--- src/rtl/pipe_pkg.sv ---
// Shared pipeline definitions: T_new and register-index widths, stage constants,
// write-back select encoding and the saturating T_new decrement.
package pipe_pkg;

  localparam int PIPE_TNEW_W = 2;
  localparam int PIPE_A3_W   = 5;

  localparam logic [PIPE_TNEW_W-1:0] TNEW_ZERO = '0;
  localparam logic [PIPE_TNEW_W-1:0] TNEW_E    = 2'd2;
  localparam logic [PIPE_TNEW_W-1:0] TNEW_M    = 2'd1;

  // Write-back source select carried opaquely inside the payload.
  typedef enum logic [1:0] {
    SELW_ALU = 2'd0,
    SELW_DM  = 2'd1,
    SELW_PC8 = 2'd2
  } selw_e;

  // Saturating decrement; callers zero-extend into and truncate out of 32 bits.
  function automatic logic [31:0] tnew_dec(input logic [31:0] x);
    return (x == 32'd0) ? 32'd0 : x - 32'd1;
  endfunction

endpackage

--- src/rtl/pipe_entry.sv ---
// One held pipeline bundle: valid, destination, regwrite, T_new and payload.
// Clear beats load; a held entry's T_new counts down every clock.
module pipe_entry
  import pipe_pkg::*;
#(
  parameter int PAYLOAD_W = 128,
  parameter int A3_W      = PIPE_A3_W,
  parameter int TNEW_W    = PIPE_TNEW_W
) (
  input  logic                 clk,
  input  logic                 reset,
  input  logic                 clear,
  input  logic                 load,
  input  logic [PAYLOAD_W-1:0] ld_payload,
  input  logic [A3_W-1:0]      ld_a3,
  input  logic                 ld_regwrite,
  input  logic [TNEW_W-1:0]    ld_tnew,
  output logic                 valid,
  output logic [PAYLOAD_W-1:0] payload,
  output logic [A3_W-1:0]      a3,
  output logic                 regwrite,
  output logic [TNEW_W-1:0]    tnew
);

  // NOTE: sequential state uses non-blocking assignments so every register
  // samples pre-edge values regardless of block evaluation order.
  // NOTE: the payload register is reset as well, so an empty entry always reads
  // as all-zero and the output gating stays trivially correct.
  always_ff @(posedge clk) begin
    if (reset || clear) begin
      valid    <= 1'b0;
      payload  <= '0;
      a3       <= '0;
      regwrite <= 1'b0;
      tnew     <= '0;
    end else if (load) begin
      valid    <= 1'b1;
      payload  <= ld_payload;
      a3       <= ld_a3;
      regwrite <= ld_regwrite;
      tnew     <= TNEW_W'(tnew_dec(32'(ld_tnew)));
    end else begin
      tnew     <= TNEW_W'(tnew_dec(32'(tnew)));
    end
  end

endmodule

--- src/rtl/pipe_stage_elastic.sv ---
// Elastic valid/ready pipeline boundary register with optional 2-entry skid buffer,
// T_new countdown, forwarding-ready flag, backpressure stall and flush.
module pipe_stage_elastic
  import pipe_pkg::*;
#(
  parameter int PAYLOAD_W = 128,
  parameter int A3_W      = PIPE_A3_W,
  parameter int TNEW_W    = PIPE_TNEW_W,
  parameter bit SKID_EN   = 1'b1
) (
  input  logic                 clk,
  input  logic                 reset,
  input  logic                 flush,
  input  logic                 in_valid,
  output logic                 in_ready,
  input  logic [PAYLOAD_W-1:0] in_payload,
  input  logic [A3_W-1:0]      in_a3,
  input  logic                 in_regwrite,
  input  logic [TNEW_W-1:0]    in_tnew,
  output logic                 out_valid,
  input  logic                 out_ready,
  output logic [PAYLOAD_W-1:0] out_payload,
  output logic [A3_W-1:0]      out_a3,
  output logic                 out_regwrite,
  output logic [TNEW_W-1:0]    out_tnew,
  output logic                 fwd_ok,
  output logic [1:0]           occupancy
);

  logic                 head_valid, skid_valid;
  logic [PAYLOAD_W-1:0] head_payload, skid_payload;
  logic [A3_W-1:0]      head_a3, skid_a3;
  logic                 head_regwrite, skid_regwrite;
  logic [TNEW_W-1:0]    head_tnew, skid_tnew;

  logic accept, pop, from_skid;
  logic head_load, head_clear;

  // Flush discards the presented bundle even when in_ready is high.
  assign accept = in_valid & in_ready & ~flush;
  assign pop    = head_valid & out_ready;

  generate
    if (SKID_EN) begin : g_skid
      logic skid_load, skid_clear;

      assign in_ready   = ~skid_valid;
      assign from_skid  = pop & skid_valid;
      assign head_load  = from_skid | (accept & (~head_valid | pop));
      assign head_clear = flush | (pop & ~head_load);
      assign skid_load  = accept & head_valid & ~pop;
      assign skid_clear = flush | from_skid;

      pipe_entry #(
        .PAYLOAD_W (PAYLOAD_W),
        .A3_W      (A3_W),
        .TNEW_W    (TNEW_W)
      ) u_skid (
        .clk         (clk),
        .reset       (reset),
        .clear       (skid_clear),
        .load        (skid_load),
        .ld_payload  (in_payload),
        .ld_a3       (in_a3),
        .ld_regwrite (in_regwrite),
        .ld_tnew     (in_tnew),
        .valid       (skid_valid),
        .payload     (skid_payload),
        .a3          (skid_a3),
        .regwrite    (skid_regwrite),
        .tnew        (skid_tnew)
      );
    end else begin : g_single
      assign in_ready      = ~head_valid | out_ready;
      assign from_skid     = 1'b0;
      assign head_load     = accept;
      assign head_clear    = flush | (pop & ~accept);
      assign skid_valid    = 1'b0;
      assign skid_payload  = '0;
      assign skid_a3       = '0;
      assign skid_regwrite = 1'b0;
      assign skid_tnew     = '0;
    end
  endgenerate

  pipe_entry #(
    .PAYLOAD_W (PAYLOAD_W),
    .A3_W      (A3_W),
    .TNEW_W    (TNEW_W)
  ) u_head (
    .clk         (clk),
    .reset       (reset),
    .clear       (head_clear),
    .load        (head_load),
    .ld_payload  (from_skid ? skid_payload  : in_payload),
    .ld_a3       (from_skid ? skid_a3       : in_a3),
    .ld_regwrite (from_skid ? skid_regwrite : in_regwrite),
    .ld_tnew     (from_skid ? skid_tnew     : in_tnew),
    .valid       (head_valid),
    .payload     (head_payload),
    .a3          (head_a3),
    .regwrite    (head_regwrite),
    .tnew        (head_tnew)
  );

  assign out_valid    = head_valid;
  assign out_payload  = head_valid ? head_payload : '0;
  assign out_a3       = head_valid ? head_a3      : '0;
  assign out_regwrite = head_valid & head_regwrite;
  assign out_tnew     = head_valid ? head_tnew    : '0;
  assign fwd_ok       = out_valid & out_regwrite & (out_a3 != '0) & (out_tnew == TNEW_W'(0));
  assign occupancy    = {1'b0, head_valid} + {1'b0, skid_valid};

endmodule

--- config.mk ---
export PLATFORM = asap7
export DESIGN_NAME = pipe_stage_elastic
export DESIGN_NICKNAME = d
export VERILOG_FILES = /design/src/rtl/pipe_pkg.sv /design/src/rtl/pipe_entry.sv /design/src/rtl/pipe_stage_elastic.sv
export SDC_FILE = /design/constraint.sdc
export NUM_CORES = 1
export LEC_CHECK = 0
export ABC_AREA = 1
export BUFFER_PORTS_ARGS = -buffer_cell BUFx3_ASAP7_75t_R
export CORE_MARGIN = 2
export CORE_UTILIZATION = 29
export CORNER = WC
export CTS_BUF_LIST = BUFx2_ASAP7_75t_R
export CTS_CLUSTER_DIAMETER = 40
export CTS_CLUSTER_SIZE = 40
export DETAILED_ROUTE_END_ITERATION = 16
export GPL_TIMING_DRIVEN = 0
export PLACE_DENSITY = 0.58
export SLEW_MARGIN = 10
export SYNTH_ARGS = -nofsm -noshare
export SYNTH_HDL_FRONTEND = slang
export SYNTH_HIERARCHICAL = 1
export SYNTH_MINIMUM_KEEP_SIZE = 0
export SYNTH_SLANG_ARGS = --single-unit
--- constraint.sdc ---
# times in ps, capacitances in fF
create_clock -name clk -period 955 [get_ports clk]
set_input_delay 143.25 -clock clk [delete_from_list [all_inputs] [get_ports clk]]
set_output_delay 143.25 -clock clk [all_outputs]
set_load 1 [all_outputs]
==> tab_implementation.tex, run 1 <==
\begin{tabular}{lr}
\hline
Metric & Value \\
\hline
\multicolumn{2}{l}{\textbf{Critical path}} \\
\quad Instance count on the critical path & 6 \\
\quad Cell with the biggest individual delay on the critical path & DFFHQNx1\_ASAP7\_75t\_R \\
\quad Setup crit end & out\_payload[119] \\
\quad Worst Setup SP & u\_head/valid\$\_SDFFE\_PP0P\_ \\
\quad Maximum fanout along the worst path & 10 \\
\quad Critical Path RT & 812 ps \\
\quad Beginning of the worst register-to-register path & u\_head/valid\$\_SDFFE\_PP0P\_ \\
\quad Crit path buffers/inverters & 5 \\
\quad Worst setup path class & reg -> out \\
\quad Capture point of the worst reg-to-reg path & g\_skid.u\_skid/tnew[1]\$\_SDFF\_PP0\_ \\
\quad Maximum single-stage delay on the critical path & 109 ps \\
\quad Worst path top cell family by delay & buffers and inverters \\
\quad Cell with the most instances on the worst path & BUFx2\_ASAP7\_75t\_R \\
\quad Startpoint Class & flop \\
\quad Sort of element at the end of the critical path & output port \\
\quad R2R setup slack & roughly 370 ps \\
\quad Crit path cell chain & INVx1, BUFx6f, BUFx2, BUFx2, AND2x2, BUFx3 \\
\quad Depth of the worst register-to-register path & 12 \\
\quad Arrival time at the worst endpoint & a little under 600 ps \\
\multicolumn{2}{l}{\textbf{Timing}} \\
\quad Highest attainable clock frequency & 1370 MHz \\
\quad Number of setup violations in the final report & 0 \\
\quad Max Clock Skew & approximately 27 ps \\
\quad Setup TNS & 0 ps \\
\quad Slew @ Worst Pin & between 200 and 250 ps \\
\quad Portion of the clock cycle consumed by the worst path in the final layout & 76.5\% \\
\quad Headroom to the max-slew limit & 37.1\% \\
\quad Post-route minimum period & 731 ps \\
\quad Post-route worst setup slack & around 220 ps \\
\quad Fin. Hold Viols & 0 \\
\quad Setup repair after global routing missed its margin & false \\
\quad Pins over their slew limit & 0 \\
\multicolumn{2}{l}{\textbf{Global routing}} \\
\quad Number of global-route vias before repair & 16656 \\
\quad Grt total ovfl & 0 \\
\quad Combined global-route utilization of all metal layers & between 6 and 7\% \\
\quad First-pass GRT wire length & around 9.4 mm \\
\quad Maximum number of pins on one net before global-route repair & slightly above 40 \\
\multicolumn{2}{l}{\textbf{Power and ir drop}} \\
\quad Pwr per Cell Area & 1560 nW/um\^{}2 \\
\quad Peak supply drop & roughly 870 uV \\
\quad Static Leak & 4710 nW \\
\multicolumn{2}{l}{\textbf{Place}} \\
\quad Global placer's final weighted congestion & roughly 0.55 \\
\quad Count of placed standard cells including taps & 2633 \\
\quad Pre-CTS setup slack & around 400 ps \\
\quad Post-DP HPWL & 4.93 mm \\
\quad Port-buffer cells & 281 \\
\multicolumn{2}{l}{\textbf{Layout}} \\
\quad Net total in the final layout & $\sim$2800 \\
\quad Fraction of layout cells with a size suffix above 1 & a little over half \\
\quad Layout overhead on the synthesized area & 22.4\% \\
\quad Antenna diode count & 0 \\
\quad Count of non-filler cells in the finished layout & 2924 \\
\multicolumn{2}{l}{\textbf{Clock tree}} \\
\quad Total setup buffers inserted after CTS & 0 \\
\quad Worst skew pair latency & roughly 190 ps \\
\quad Clock transition at path regs & 198 ps \\
\quad Maximum level of the CTS H-tree & 1 \\
\quad TritonCTS clock tree & built \\
\quad Quantity of hold-fixing buffers added after cts & 183 \\
\quad \# clock sinks & 274 \\
\quad Clock Tree Buf Depth & 3 \\
\quad Post-CTS resize count & 0 \\
\quad CTS root buffer & BUFx2\_ASAP7\_75t\_R \\
\quad Number of CTS-inserted buffers & 10 \\
\multicolumn{2}{l}{\textbf{Logic synthesis}} \\
\quad Cells after Synth & 2089 \\
\quad Area of the mapped netlist & 239 sq um \\
\quad Mean post-synth cell area & 0.114 sq um \\
\quad Sequential fraction of the synthesis area & 33.4\% \\
\quad Top post-synthesis cells by area & DFFHQNx1\_ASAP7\_75t\_R 33\%, AND2x2\_ASAP7\_75t\_R 15\%, OAI21x1\_ASAP7\_75t\_R 13\% \\
\quad Synth area leader & DFFHQNx1\_ASAP7\_75t\_R \\
\quad Fraction of the mapped netlist area in adder cells & 0\% \\
\quad Top cell type's share of synthesized area & 33.4\% \\
\quad Area fraction in compound gates after synthesis & 25.2\% \\
\quad Synthesis Warnings & 34 \\
\quad Area fraction in and, or, nand and nor cells after synthesis & 26.6\% \\
\quad Xor and xnor fraction of the mapped netlist area & less than 1\% \\
\quad Most used flip-flop cell after synthesis & DFFHQNx1\_ASAP7\_75t\_R \\
\quad Synth unique cells & 22 \\
\quad Yosys reg bits & roughly 270 \\
\quad Share of async-settable or async-resettable flops after synthesis & 0\% \\
\quad Number of nets in the synthesized netlist & 2230 \\
\quad Largest family of logic cells by synthesized area & simple AND/OR/NAND/NOR gates \\
\multicolumn{2}{l}{\textbf{Route}} \\
\quad Residual antenna-violating net count after detailed routing & 0 \\
\quad Remaining design rule violation count & 0 \\
\quad Via count & about 17000 \\
\quad Detailed Routing Iterations Pass 1 & 4 \\
\quad Via density & 5.92 \\
\quad Average wire per standard cell & 2.15 microns \\
\quad First DRT Iteration DRCs & 109 \\
\quad Final wirelength & 6.29 mm \\
\multicolumn{2}{l}{\textbf{Die}} \\
\quad Width of the die & 32.7 microns \\
\quad Boundary Pins & 282 \\
\quad Effective utilization at floorplan & 29.5\% \\
\quad Die boundary height & 32.7 microns \\
\quad Floorplan core area & 811 sq um \\
\quad Die Footprint & 1070 sq um \\
\quad Number of rows in the core area & 105 \\
\multicolumn{2}{l}{\textbf{Min path}} \\
\quad Worst min-delay path category & in -> reg \\
\multicolumn{2}{l}{\textbf{Flow run}} \\
\quad Number of max-capacitance violations reported & 0 \\
\multicolumn{2}{l}{\textbf{Outcome}} \\
\quad Result of the run & finished clean \\
\hline
\end{tabular}
## Yosys cell counts, types with 2 or more instances
cell type and count:
AND2x2_ASAP7_75t_R 404, AOI21x1_ASAP7_75t_R 7, BUFx12f_ASAP7_75t_R 20, BUFx2_ASAP7_75t_R 71, BUFx3_ASAP7_75t_R 39, BUFx4f_ASAP7_75t_R 2
BUFx6f_ASAP7_75t_R 17, DFFHQNx1_ASAP7_75t_R 274, INVx1_ASAP7_75t_R 419, NAND2x1_ASAP7_75t_R 8, NAND3x1_ASAP7_75t_R 4, NOR2x1_ASAP7_75t_R 233
NOR2x2_ASAP7_75t_R 42, OA21x2_ASAP7_75t_R 270, OAI21x1_ASAP7_75t_R 272
## layout by cell type, fill, tap and decap left out
cell | netlist | routed
NOR2x2_ASAP7_75t_R | 42 | 42
DFFHQNx1_ASAP7_75t_R | 274 | 274
BUFx2_ASAP7_75t_R | 71 | 361
BUFx4f_ASAP7_75t_R | 2 | 2
AND2x4_ASAP7_75t_R | 1 | 1
BUFx3_ASAP7_75t_R | 39 | 320
OR3x1_ASAP7_75t_R | 1 | 1
NAND2x1_ASAP7_75t_R | 8 | 8
OA21x2_ASAP7_75t_R | 270 | 270
NOR2x1_ASAP7_75t_R | 233 | 233
BUFx12f_ASAP7_75t_R | 20 | 20
NAND3x1_ASAP7_75t_R | 4 | 4
AOI21x1_ASAP7_75t_R | 7 | 7
NAND2x2_ASAP7_75t_R | 1 | 1
OAI21x1_ASAP7_75t_R | 272 | 272
BUFx6f_ASAP7_75t_R | 17 | 17
INVx1_ASAP7_75t_R | 419 | 419
AND4x1_ASAP7_75t_R | 1 | 1
INVx2_ASAP7_75t_R | 1 | 1
INVx5_ASAP7_75t_R | 0 | 1
AO31x2_ASAP7_75t_R | 1 | 1
XOR2x2_ASAP7_75t_R | 1 | 1
AND2x2_ASAP7_75t_R | 404 | 404
## state kept, by name, summed over array words and instances (netlist names)
signal	flops
g_skid.u_skid/payload	128
u_head/payload	128
g_skid.u_skid/a3	5
u_head/a3	5
g_skid.u_skid/tnew	2
u_head/tnew	2
g_skid.u_skid/regwrite	1
g_skid.u_skid/valid	1
u_head/regwrite	1
u_head/valid	1
## worst min-delay path by stage
| stage | from | endpoint | depth (start not counted) |
|---|---|---|---|
| final | in_payload[7] | u_head/payload[7]$_SDFFE_PP0P_ | 6 |
| after global routing | in_payload[10] | u_head/payload[10]$_SDFFE_PP0P_ | 6 |
| after CTS | in_payload[113] | g_skid.u_skid/payload[113]$_SDFFE_PP0P_ | 4 |
| after detailed placement | u_head/tnew[0]$_SDFF_PP0_ | u_head/tnew[0]$_SDFF_PP0_ | 2 |
| after global placement | g_skid.u_skid/tnew[0]$_SDFF_PP0_ | g_skid.u_skid/tnew[0]$_SDFF_PP0_ | 2 |
| after floorplan | u_head/tnew[0]$_SDFF_PP0_ | u_head/tnew[0]$_SDFF_PP0_ | 2 |
## area by class of cell
class	count	area, sq um
Clock inverter	1	0.102
Tap cell	263	7.67
Clock buffer	11	0.802
Inverter	420	18.4
Multi-Input combinational cell	1246	124
Timing Repair Buffer	560	44.9
Buffer	149	16.5
Fill cell	3981	519
Sequential cell	274	79.9
## metrics by stage
stage,utilization [%],hold slack [ps],area (sq um),power [mW]
floorplan,-,97.1,239,0.329
global placement,33.4,99.5,271,0.352
detailed placement,33.4,101,271,0.352
CTS,35.2,0.0401,285,0.455
global route,36.0,0.295,292,0.473
finish,36.0,29.7,292,0.456
## worst register-to-register path, stage delays in order (launching register included)
cell and delay, ps:
DFFHQNx1_ASAP7_75t_R 109, INVx1_ASAP7_75t_R 34, BUFx6f_ASAP7_75t_R 38, BUFx2_ASAP7_75t_R 65, INVx1_ASAP7_75t_R 31, NOR2x1_ASAP7_75t_R 27
AND4x1_ASAP7_75t_R 68, BUFx6f_ASAP7_75t_R 48, BUFx3_ASAP7_75t_R 60, NAND3x1_ASAP7_75t_R 20, BUFx2_ASAP7_75t_R 33, AOI21x1_ASAP7_75t_R 17
BUFx2_ASAP7_75t_R 29
## routing by layer
| layer | vias to the layer above | track usage, % | wire length (microns) | share of wire [%] |
|---|---|---|---|---|
| M3 | 650 | 14.5 | 3060 | 49 |
| M2 | 9012 | 14.7 | 2480 | 39 |
| M4 | 239 | 1.86 | 401 | 6.4 |
| M1 | 7398 | - | - | - |
| M6 | 4 | 0 | 0 | 0 |
| M7 | - | 0 | 5 | 0.080 |
| M5 | 6 | 1.94 | 338 | 5.4 |
## kinds of logic (layout without fill, tap and decap cells)
| kind of cell | count (synthesis) | count (layout) |
|---|---|---|
| buffers and inverters | 569 | 1141 |
| AO/OA/AOI/OAI | 550 | 550 |
| AND/OR/NAND/NOR | 695 | 695 |
| flip-flops | 274 | 274 |
| XOR/XNOR | 1 | 1 |
## report_power, final
group          leakage [nW]  internal, mW  switching (mW)  total, mW
sequential              694         0.281         0.00240      0.284
combinational          4000        0.0414          0.0372     0.0826
clock                  12.1        0.0103          0.0785     0.0888
total                  4710         0.333           0.118      0.456
Note: power is estimated with default switching activity, not from simulation.
==> run 2: changes to the inputs <==
- PLACE_DENSITY: 0.58 -> 0.6
- clock period: 955 -> 660 ps (I/O delays scaled with it)
==> run 2 against run 1 <==
Compared with the run above:
- utilization grew 2.1 points
- hold slack lost 9.6 ps
- sequential share of layout area shrank 1.5 points
- setup slack lost 180 ps
- total power grew 46%
- critical path depth is the same
- global-route usage grew 0.18 points
- non-clock buffer count grew 229
- clock skew grew 1.8 ps
- first-iteration DRC count grew 68%
==> tab_implementation.tex, run 2 (synthesis gave the netlist of run 1 again) <==
\begin{tabular}{lr}
\hline
Metric & Value \\
\hline
\multicolumn{2}{l}{\textbf{Outcome}} \\
\quad Result of the run & finished clean \\
\multicolumn{2}{l}{\textbf{Layout}} \\
\quad Area occupied by multi-input gates & 124 sq um (unchanged) \\
\quad Commonest cells after routing, fill and taps aside & 575 x BUFx2\_ASAP7\_75t\_R, 418 x INVx1\_ASAP7\_75t\_R, 404 x AND2x2\_ASAP7\_75t\_R \\
\quad Area taken by flip-flops and latches & 79.9 sq um (unchanged) \\
\quad Filler cells & 3996 (+0.38\%) \\
\quad Most common library cell in the layout ignoring fill and taps & BUFx2\_ASAP7\_75t\_R \\
\quad Largest registers in the final layout & g\_skid.u\_skid/payload: 128 flops, u\_head/payload: 128 flops \\
\quad Layout overhead on the synthesized area & 29.5\% \\
\quad Fraction of layout cells with a size suffix above 1 & 57.9\% (+3.7 points) \\
\quad Antenna diode count & 0 (unchanged) \\
\quad Net total in the final layout & 3031 (+8.2\%) \\
\quad Final core utilization & 38.2\% (+2.1 points) \\
\multicolumn{2}{l}{\textbf{Place}} \\
\quad Post-DP HPWL & 4.93 mm (about the same) \\
\quad Global placer's final weighted congestion & 0.569 (+3.4\%) \\
\quad Port-buffer cells & 281 (unchanged) \\
\multicolumn{2}{l}{\textbf{Timing}} \\
\quad Pins over their slew limit & 0 (unchanged) \\
\quad Number of setup violations in the final report & 0 (unchanged) \\
\quad Post-route minimum period & 616 ps \\
\quad Portion of the clock cycle consumed by the worst path in the final layout & 93.4\% \\
\quad Setup TNS & 0 ps (unchanged) \\
\quad Setup repair after global routing missed its margin & false \\
\quad Fin. Hold Viols & 0 (unchanged) \\
\quad Max Clock Skew & 28.8 ps (+1.79 ps) \\
\quad Headroom to the max-slew limit & 37.1\% (about the same) \\
\quad Slew @ Worst Pin & 201 ps (-0.103 ps) \\
\quad Highest attainable clock frequency & 1620 MHz \\
\multicolumn{2}{l}{\textbf{Power and ir drop}} \\
\quad Static Leak & 5120 nW (+8.7\%) \\
\quad Peak supply drop & 1350 uV (+56\%) \\
\quad Pwr per Cell Area & 2150 nW/um\^{}2 (+38\%) \\
\multicolumn{2}{l}{\textbf{Clock tree}} \\
\quad Maximum level of the CTS H-tree & 1 (unchanged) \\
\quad Clock Tree Buf Depth & 3 (unchanged) \\
\quad TritonCTS clock tree & built \\
\quad Worst skew pair latency & 190 ps (+2 ps) \\
\quad Total setup buffers inserted after CTS & 0 (unchanged) \\
\quad \# clock sinks & 274 (unchanged) \\
\quad CTS root buffer & BUFx2\_ASAP7\_75t\_R \\
\quad Number of CTS-inserted buffers & 10 (unchanged) \\
\quad Clock transition at path regs & 196 ps (about the same) \\
\multicolumn{2}{l}{\textbf{Global routing}} \\
\quad Maximum number of pins on one net before global-route repair & 41 (unchanged) \\
\quad Combined global-route utilization of all metal layers & 7.01\% (+0.18 points) \\
\quad Grt total ovfl & 0 (unchanged) \\
\quad Number of global-route vias before repair & 18087 (+8.6\%) \\
\quad First-pass GRT wire length & 9.66 mm (+3.1\%) \\
\multicolumn{2}{l}{\textbf{Route}} \\
\quad Final wirelength & 6.38 mm (+1.4\%) \\
\quad Via count & 18351 (+6.0\%) \\
\quad Average wire per standard cell & 2.02 microns (-5.9\%) \\
\quad First DRT Iteration DRCs & 183 (+68\%) \\
\quad Residual antenna-violating net count after detailed routing & 0 (unchanged) \\
\quad Via density & 5.82 (-1.7\%) \\
\quad Detailed Routing Iterations Pass 1 & 4 (unchanged) \\
\quad Remaining design rule violation count & 0 (unchanged) \\
\multicolumn{2}{l}{\textbf{Critical path}} \\
\quad Setup crit end & out\_payload[105] \\
\quad Sort of element at the end of the critical path & output port \\
\quad Arrival time at the worst endpoint & 517 ps (-70 ps) \\
\quad R2R setup slack & 106 ps (-268 ps) \\
\quad Critical Path RT & 561 ps (-251 ps) \\
\quad Beginning of the worst register-to-register path & u\_head/valid\$\_SDFFE\_PP0P\_ \\
\quad Capture point of the worst reg-to-reg path & g\_skid.u\_skid/payload[71]\$\_SDFFE\_PP0P\_ \\
\quad Worst Setup SP & u\_head/valid\$\_SDFFE\_PP0P\_ \\
\quad Startpoint Class & flop \\
\quad Maximum fanout along the worst path & 10 (unchanged) \\
\quad Depth of the worst register-to-register path & 11 (-1) \\
\quad Worst setup path class & reg -> out \\
\multicolumn{2}{l}{\textbf{Die}} \\
\quad Boundary Pins & 282 (unchanged) \\
\quad Die boundary height & 32.7 microns (unchanged) \\
\quad Die Footprint & 1070 sq um (unchanged) \\
\quad Number of rows in the core area & 105 (unchanged) \\
\quad Width of the die & 32.7 microns (unchanged) \\
\quad Floorplan core area & 811 sq um (unchanged) \\
\quad Effective utilization at floorplan & 29.5\% (unchanged) \\
\multicolumn{2}{l}{\textbf{Min path}} \\
\quad Worst min-delay path category & in -> reg \\
\multicolumn{2}{l}{\textbf{Flow run}} \\
\quad Number of max-capacitance violations reported & 0 (unchanged) \\
\hline
\end{tabular}
## run 2: cell types whose count changed in the layout (fill, tap and decap cells not counted), sizes merged
cell,before,now
BUF,720,949
## run 2: repair_timing
action / CTS / global route
setup endpoints to repair: 131 / 131
hold endpoints to repair: 272 / 159
hold buffers: 459 / 49
resized for setup: 8 / 14
## run 2: layout make-up
| type | count | area share [%] |
|---|---|---|
| Buffer | 149 | 5.47 |
| Clock buffer | 11 | 0.259 |
| Clock inverter | 1 | 0.0330 |
| Inverter | 420 | 5.94 |
| Multi-Input combinational cell | 1246 | 40.1 |
| Sequential cell | 274 | 25.8 |
| Tap cell | 263 | 2.48 |
| Timing Repair Buffer | 789 | 19.9 |
## run 2: critical path, stage by stage, from the launching register on
cell and delay, ps:
DFFHQNx1_ASAP7_75t_R 116, INVx2_ASAP7_75t_R 24, BUFx6f_ASAP7_75t_R 32, BUFx4f_ASAP7_75t_R 45, BUFx3_ASAP7_75t_R 49, AND2x2_ASAP7_75t_R 34, BUFx3_ASAP7_75t_R 25
## run 2: metrics by stage
stage               power, mW  hold WS [ps]  instance area [sq um]  setup slack [ps]  cells
finish                  0.665          20.1                    310              43.6   3153
global route            0.690        0.0811                    310              3.57   3153
CTS                     0.667        0.0670                    306              4.94   3104
detailed placement      0.507          99.6                    271               133   2633
global placement        0.507          99.8                    271               139   2633
floorplan               0.474          97.1                    239               204   2089
## run 2: how the worst min path moves through the flow
stage | endpoint | from | cells after the start
global route | u_head/payload[87]$_SDFFE_PP0P_ | in_payload[87] | 7
CTS | u_head/payload[46]$_SDFFE_PP0P_ | in_payload[46] | 7
detailed placement | u_head/tnew[0]$_SDFF_PP0_ | u_head/tnew[0]$_SDFF_PP0_ | 2
finish | u_head/payload[82]$_SDFFE_PP0P_ | in_payload[82] | 7
floorplan | u_head/tnew[0]$_SDFF_PP0_ | u_head/tnew[0]$_SDFF_PP0_ | 2
global placement | u_head/tnew[0]$_SDFF_PP0_ | u_head/tnew[0]$_SDFF_PP0_ | 2
## run 2: metal layers
metal | part of all wire, % | wire [microns] | track usage (%) | vias to the layer above
M6 | 0 | 0 | 0 | 0
M5 | 5.0 | 318 | 2.20 | 0
M2 | 39 | 2460 | 14.8 | 9554
M4 | 5.9 | 374 | 1.50 | 245
M3 | 51 | 3230 | 15.3 | 696
M7 | 0 | 0 | 0 | -
M1 | - | - | - | 7856
## run 2: where the power goes
group | internal [mW] | switching [mW]
sequential | 0.407 | 0.00346
combinational | 0.0661 | 0.0557
clock | 0.0149 | 0.113
==> run 3: changes to the inputs <==
- CORE_UTILIZATION: 29 -> 54
- PLACE_DENSITY: 0.6 -> 0.91
==> run 3 against run 2 <==
Compared with the run above:
- cell count fell by 6.8%
- largest power group unchanged
- register-to-register slack worse by 20 ps
- largest cell class unchanged
- fmax decreased by 3.5%
- first-iteration DRC count shrank 15%
- combinational power barely moved
- sequential power is essentially flat
==> tab_implementation.tex, run 3 (synthesis gave the netlist of run 1 again) <==
\begin{tabular}{lr}
\hline
Metric & Value \\
\hline
\multicolumn{2}{l}{\textbf{Layout}} \\
\quad Commonest cells after routing, fill and taps aside & 475 x BUFx2\_ASAP7\_75t\_R, 419 x INVx1\_ASAP7\_75t\_R, 404 x AND2x2\_ASAP7\_75t\_R \\
\quad Final core utilization & 68.6\% (+30 points) \\
\quad Count of non-filler cells in the finished layout & 2939 (-6.8\%) \\
\quad Fraction of layout cells with a size suffix above 1 & 56.2\% (-1.6 points) \\
\quad Largest registers in the final layout & g\_skid.u\_skid/payload: 128 flops, u\_head/payload: 128 flops \\
\quad Layout overhead on the synthesized area & 25.0\% \\
\quad Most common library cell in the layout ignoring fill and taps & BUFx2\_ASAP7\_75t\_R \\
\quad Antenna diode count & 0 (unchanged) \\
\quad Net total in the final layout & 2926 (-3.5\%) \\
\quad Filler cells & 1819 (-54\%) \\
\multicolumn{2}{l}{\textbf{Power and ir drop}} \\
\quad Pwr per Cell Area & 2220 nW/um\^{}2 (+3.3\%) \\
\quad Combinational cell fraction of total power & 19.3\% (+0.3 points) \\
\quad Switching part of the total & 25.7\% (-0.25 points) \\
\quad Int Pwr & 488 uW (about the same) \\
\quad Switching power total & 170 uW (-1.3\%) \\
\quad Static Leak & 4840 nW (-5.3\%) \\
\quad Clock power share & 18.8\% (-0.5 points) \\
\quad Seq pwr share & 61.9\% (about the same) \\
\quad Peak supply drop & 1550 uV (+15\%) \\
\multicolumn{2}{l}{\textbf{Route}} \\
\quad M3 wire length & 3.19 mm (-1.1\%) \\
\quad First DRT Iteration DRCs & 155 (-15\%) \\
\quad Via density & 6.42 (+10\%) \\
\quad Final wirelength & 6.10 mm (-4.4\%) \\
\quad Via count & 18876 (+2.9\%) \\
\quad Average wire per standard cell & 2.07 microns (+2.6\%) \\
\quad Routed M4 length & 538 microns (+44\%) \\
\quad Residual antenna-violating net count after detailed routing & 0 (unchanged) \\
\quad Detailed Routing Iterations Pass 1 & 4 (unchanged) \\
\quad M2 Wirelength & 2.00 mm (-19\%) \\
\quad Remaining design rule violation count & 0 (unchanged) \\
\multicolumn{2}{l}{\textbf{Die}} \\
\quad Effective utilization at floorplan & 54.9\% (+25 points) \\
\quad Die Footprint & 627 sq um (-41\%) \\
\quad Number of rows in the core area & 77 (-27\%) \\
\quad Floorplan core area & 436 sq um (-46\%) \\
\quad Width of the die & 25.0 microns (-23\%) \\
\quad Die boundary height & 25.0 microns (-23\%) \\
\quad Boundary Pins & 282 (unchanged) \\
\multicolumn{2}{l}{\textbf{Outcome}} \\
\quad Result of the run & finished clean \\
\multicolumn{2}{l}{\textbf{Place}} \\
\quad Pre-CTS setup slack & 142 ps (+9.28 ps) \\
\quad Post-DP HPWL & 4.21 mm (-15\%) \\
\quad Global placer's final weighted congestion & 0.596 (+4.7\%) \\
\quad Port-buffer cells & 281 (unchanged) \\
\quad Count of placed standard cells including taps & 2524 (-4.1\%) \\
\multicolumn{2}{l}{\textbf{Critical path}} \\
\quad Crit path cell chain & INVx1, BUFx6f, BUFx3, BUFx2, AND2x2, BUFx3 \\
\quad Sort of element at the end of the critical path & output port \\
\quad Worst path top cell family by delay & buffers and inverters \\
\quad Maximum single-stage delay on the critical path & 110 ps (-7 ps) \\
\quad Startpoint Class & flop \\
\quad Crit path buffers/inverters & 5 (unchanged) \\
\quad Cell with the biggest individual delay on the critical path & DFFHQNx1\_ASAP7\_75t\_R \\
\quad Worst setup path class & reg -> out \\
\quad Cell with the most instances on the worst path & BUFx3\_ASAP7\_75t\_R \\
\quad Critical Path RT & 561 ps (about the same) \\
\quad Arrival time at the worst endpoint & 540 ps (+23 ps) \\
\quad Maximum fanout along the worst path & 10 (unchanged) \\
\multicolumn{2}{l}{\textbf{Timing}} \\
\quad Fin. Hold Viols & 0 (unchanged) \\
\quad Portion of the clock cycle consumed by the worst path in the final layout & 96.8\% (+3.4 points) \\
\quad Post-route minimum period & 639 ps (+22.7 ps) \\
\quad Slew @ Worst Pin & 204 ps (+2.53 ps) \\
\quad Highest attainable clock frequency & 1560 MHz (-3.5\%) \\
\quad Number of setup violations in the final report & 0 (unchanged) \\
\quad Max Clock Skew & 31.5 ps (+2.70 ps) \\
\quad Headroom to the max-slew limit & 36.3\% (-0.79 points) \\
\quad Post-route worst setup slack & 21.0 ps (-22.7 ps) \\
\quad Pins over their slew limit & 0 (unchanged) \\
\quad Setup repair after global routing missed its margin & true \\
\multicolumn{2}{l}{\textbf{Clock tree}} \\
\quad Clock Tree Buf Depth & 3 (unchanged) \\
\quad TritonCTS clock tree & built \\
\quad Worst skew pair latency & 184 ps (-6 ps) \\
\quad Maximum level of the CTS H-tree & 1 (unchanged) \\
\quad Number of CTS-inserted buffers & 10 (unchanged) \\
\quad CTS root buffer & BUFx2\_ASAP7\_75t\_R \\
\quad \# clock sinks & 274 (unchanged) \\
\quad Clock transition at path regs & 204 ps (+7 ps) \\
\multicolumn{2}{l}{\textbf{Min path}} \\
\quad Worst min-delay path category & in -> reg \\
\multicolumn{2}{l}{\textbf{Global routing}} \\
\quad M2 track utilization from global routing & 22.5\% (+7.8 points) \\
\quad Number of global-route vias before repair & 17306 (-4.3\%) \\
\quad Maximum number of pins on one net before global-route repair & 41 (unchanged) \\
\quad First-pass GRT wire length & 8.82 mm (-8.8\%) \\
\quad Most used routing layer in global routing & M3 \\
\quad Global routing usage on M4 & 1.99\% (+0.49 points) \\
\quad Grt total ovfl & 0 (unchanged) \\
\quad M3 Use GR & 24.1\% (+8.8 points) \\
\quad Combined global-route utilization of all metal layers & 10.7\% (+3.7 points) \\
\multicolumn{2}{l}{\textbf{Flow run}} \\
\quad Number of max-capacitance violations reported & 0 (unchanged) \\
\hline
\end{tabular}
[run 3: cell type report]
class                   instances  area, sq um  area share [%]
multi-input cells            1246          124            41.6
flip-flops and latches        274         79.9            26.8
repair buffers                684         54.0            18.1
inverters                     420         18.4            6.16
plain buffers                 149         16.9            5.65
well taps                     154         4.49            1.50
clock buffers                  11        0.802           0.268
clock inverters                 1        0.102          0.0342
[run 3: through the flow]
| step | setup TNS, ps | power (mW) | hold WS, ps | cell area (sq um) |
|---|---|---|---|---|
| detailed placement | 0 | 0.505 | 105 | 268 |
| global route | -559 | 0.679 | -0.513 | 299 |
| floorplan | 0 | 0.474 | 97.1 | 239 |
| finish | 0 | 0.663 | 13.4 | 299 |
| global placement | 0 | 0.504 | 99.2 | 268 |
| CTS | 0 | 0.649 | 0.147 | 289 |
[run 3: layer usage]
metal | up-vias | part of all wire [%]
M1 | 7646 | -
M2 | 9738 | 33
M3 | 1186 | 52
M4 | 306 | 8.8
M5 | 0 | 6.1
M6 | 0 | 0
M7 | - | 0
[run 3: timing repair]
item | CTS | global route
hold buffers | 280 | 123
setup buffers | 0 | 0
setup endpoints to repair | 20 | 131
endpoints found under the hold margin | 272 | 155
gates resized for setup | 2 | 14
[run 3: path summary, 6_finish.rpt]
| kind | endpoint | slack [ps] | startpoint | depth (start not counted) |
|---|---|---|---|---|
| max | out_payload[104] | 21 | u_head/valid$_SDFFE_PP0P_ | 6 |
| max reg2reg | g_skid.u_skid/tnew[1]$_SDFF_PP0_ | 86 | u_head/valid$_SDFFE_PP0P_ | 12 |
| min reg2reg | u_head/payload[69]$_SDFFE_PP0P_ | 107 | u_head/payload[69]$_SDFFE_PP0P_ | 2 |
| min | u_head/tnew[0]$_SDFF_PP0_ | 13 | in_tnew[0] | 8 |
[run 3: worst register-to-register path: cells and delay by family, from the launching register on]
kind                   cells  stage delay [ps]
DFF                        1              110
AOI/OAI and AO/OA          1               16
and+or+nand+nor            3              117
buffers and inverters      8              317
[run 3: power by group through the flow]
stage / clock (mW) / sequential (mW) / combinational [mW]
final: 0.125 / 0.410 / 0.128
after global placement: 0 / 0.411 / 0.0925
after detailed placement: 0 / 0.411 / 0.0935
after floorplan: 0 / 0.411 / 0.0634
after global routing: 0.133 / 0.412 / 0.134
after CTS: 0.124 / 0.409 / 0.116
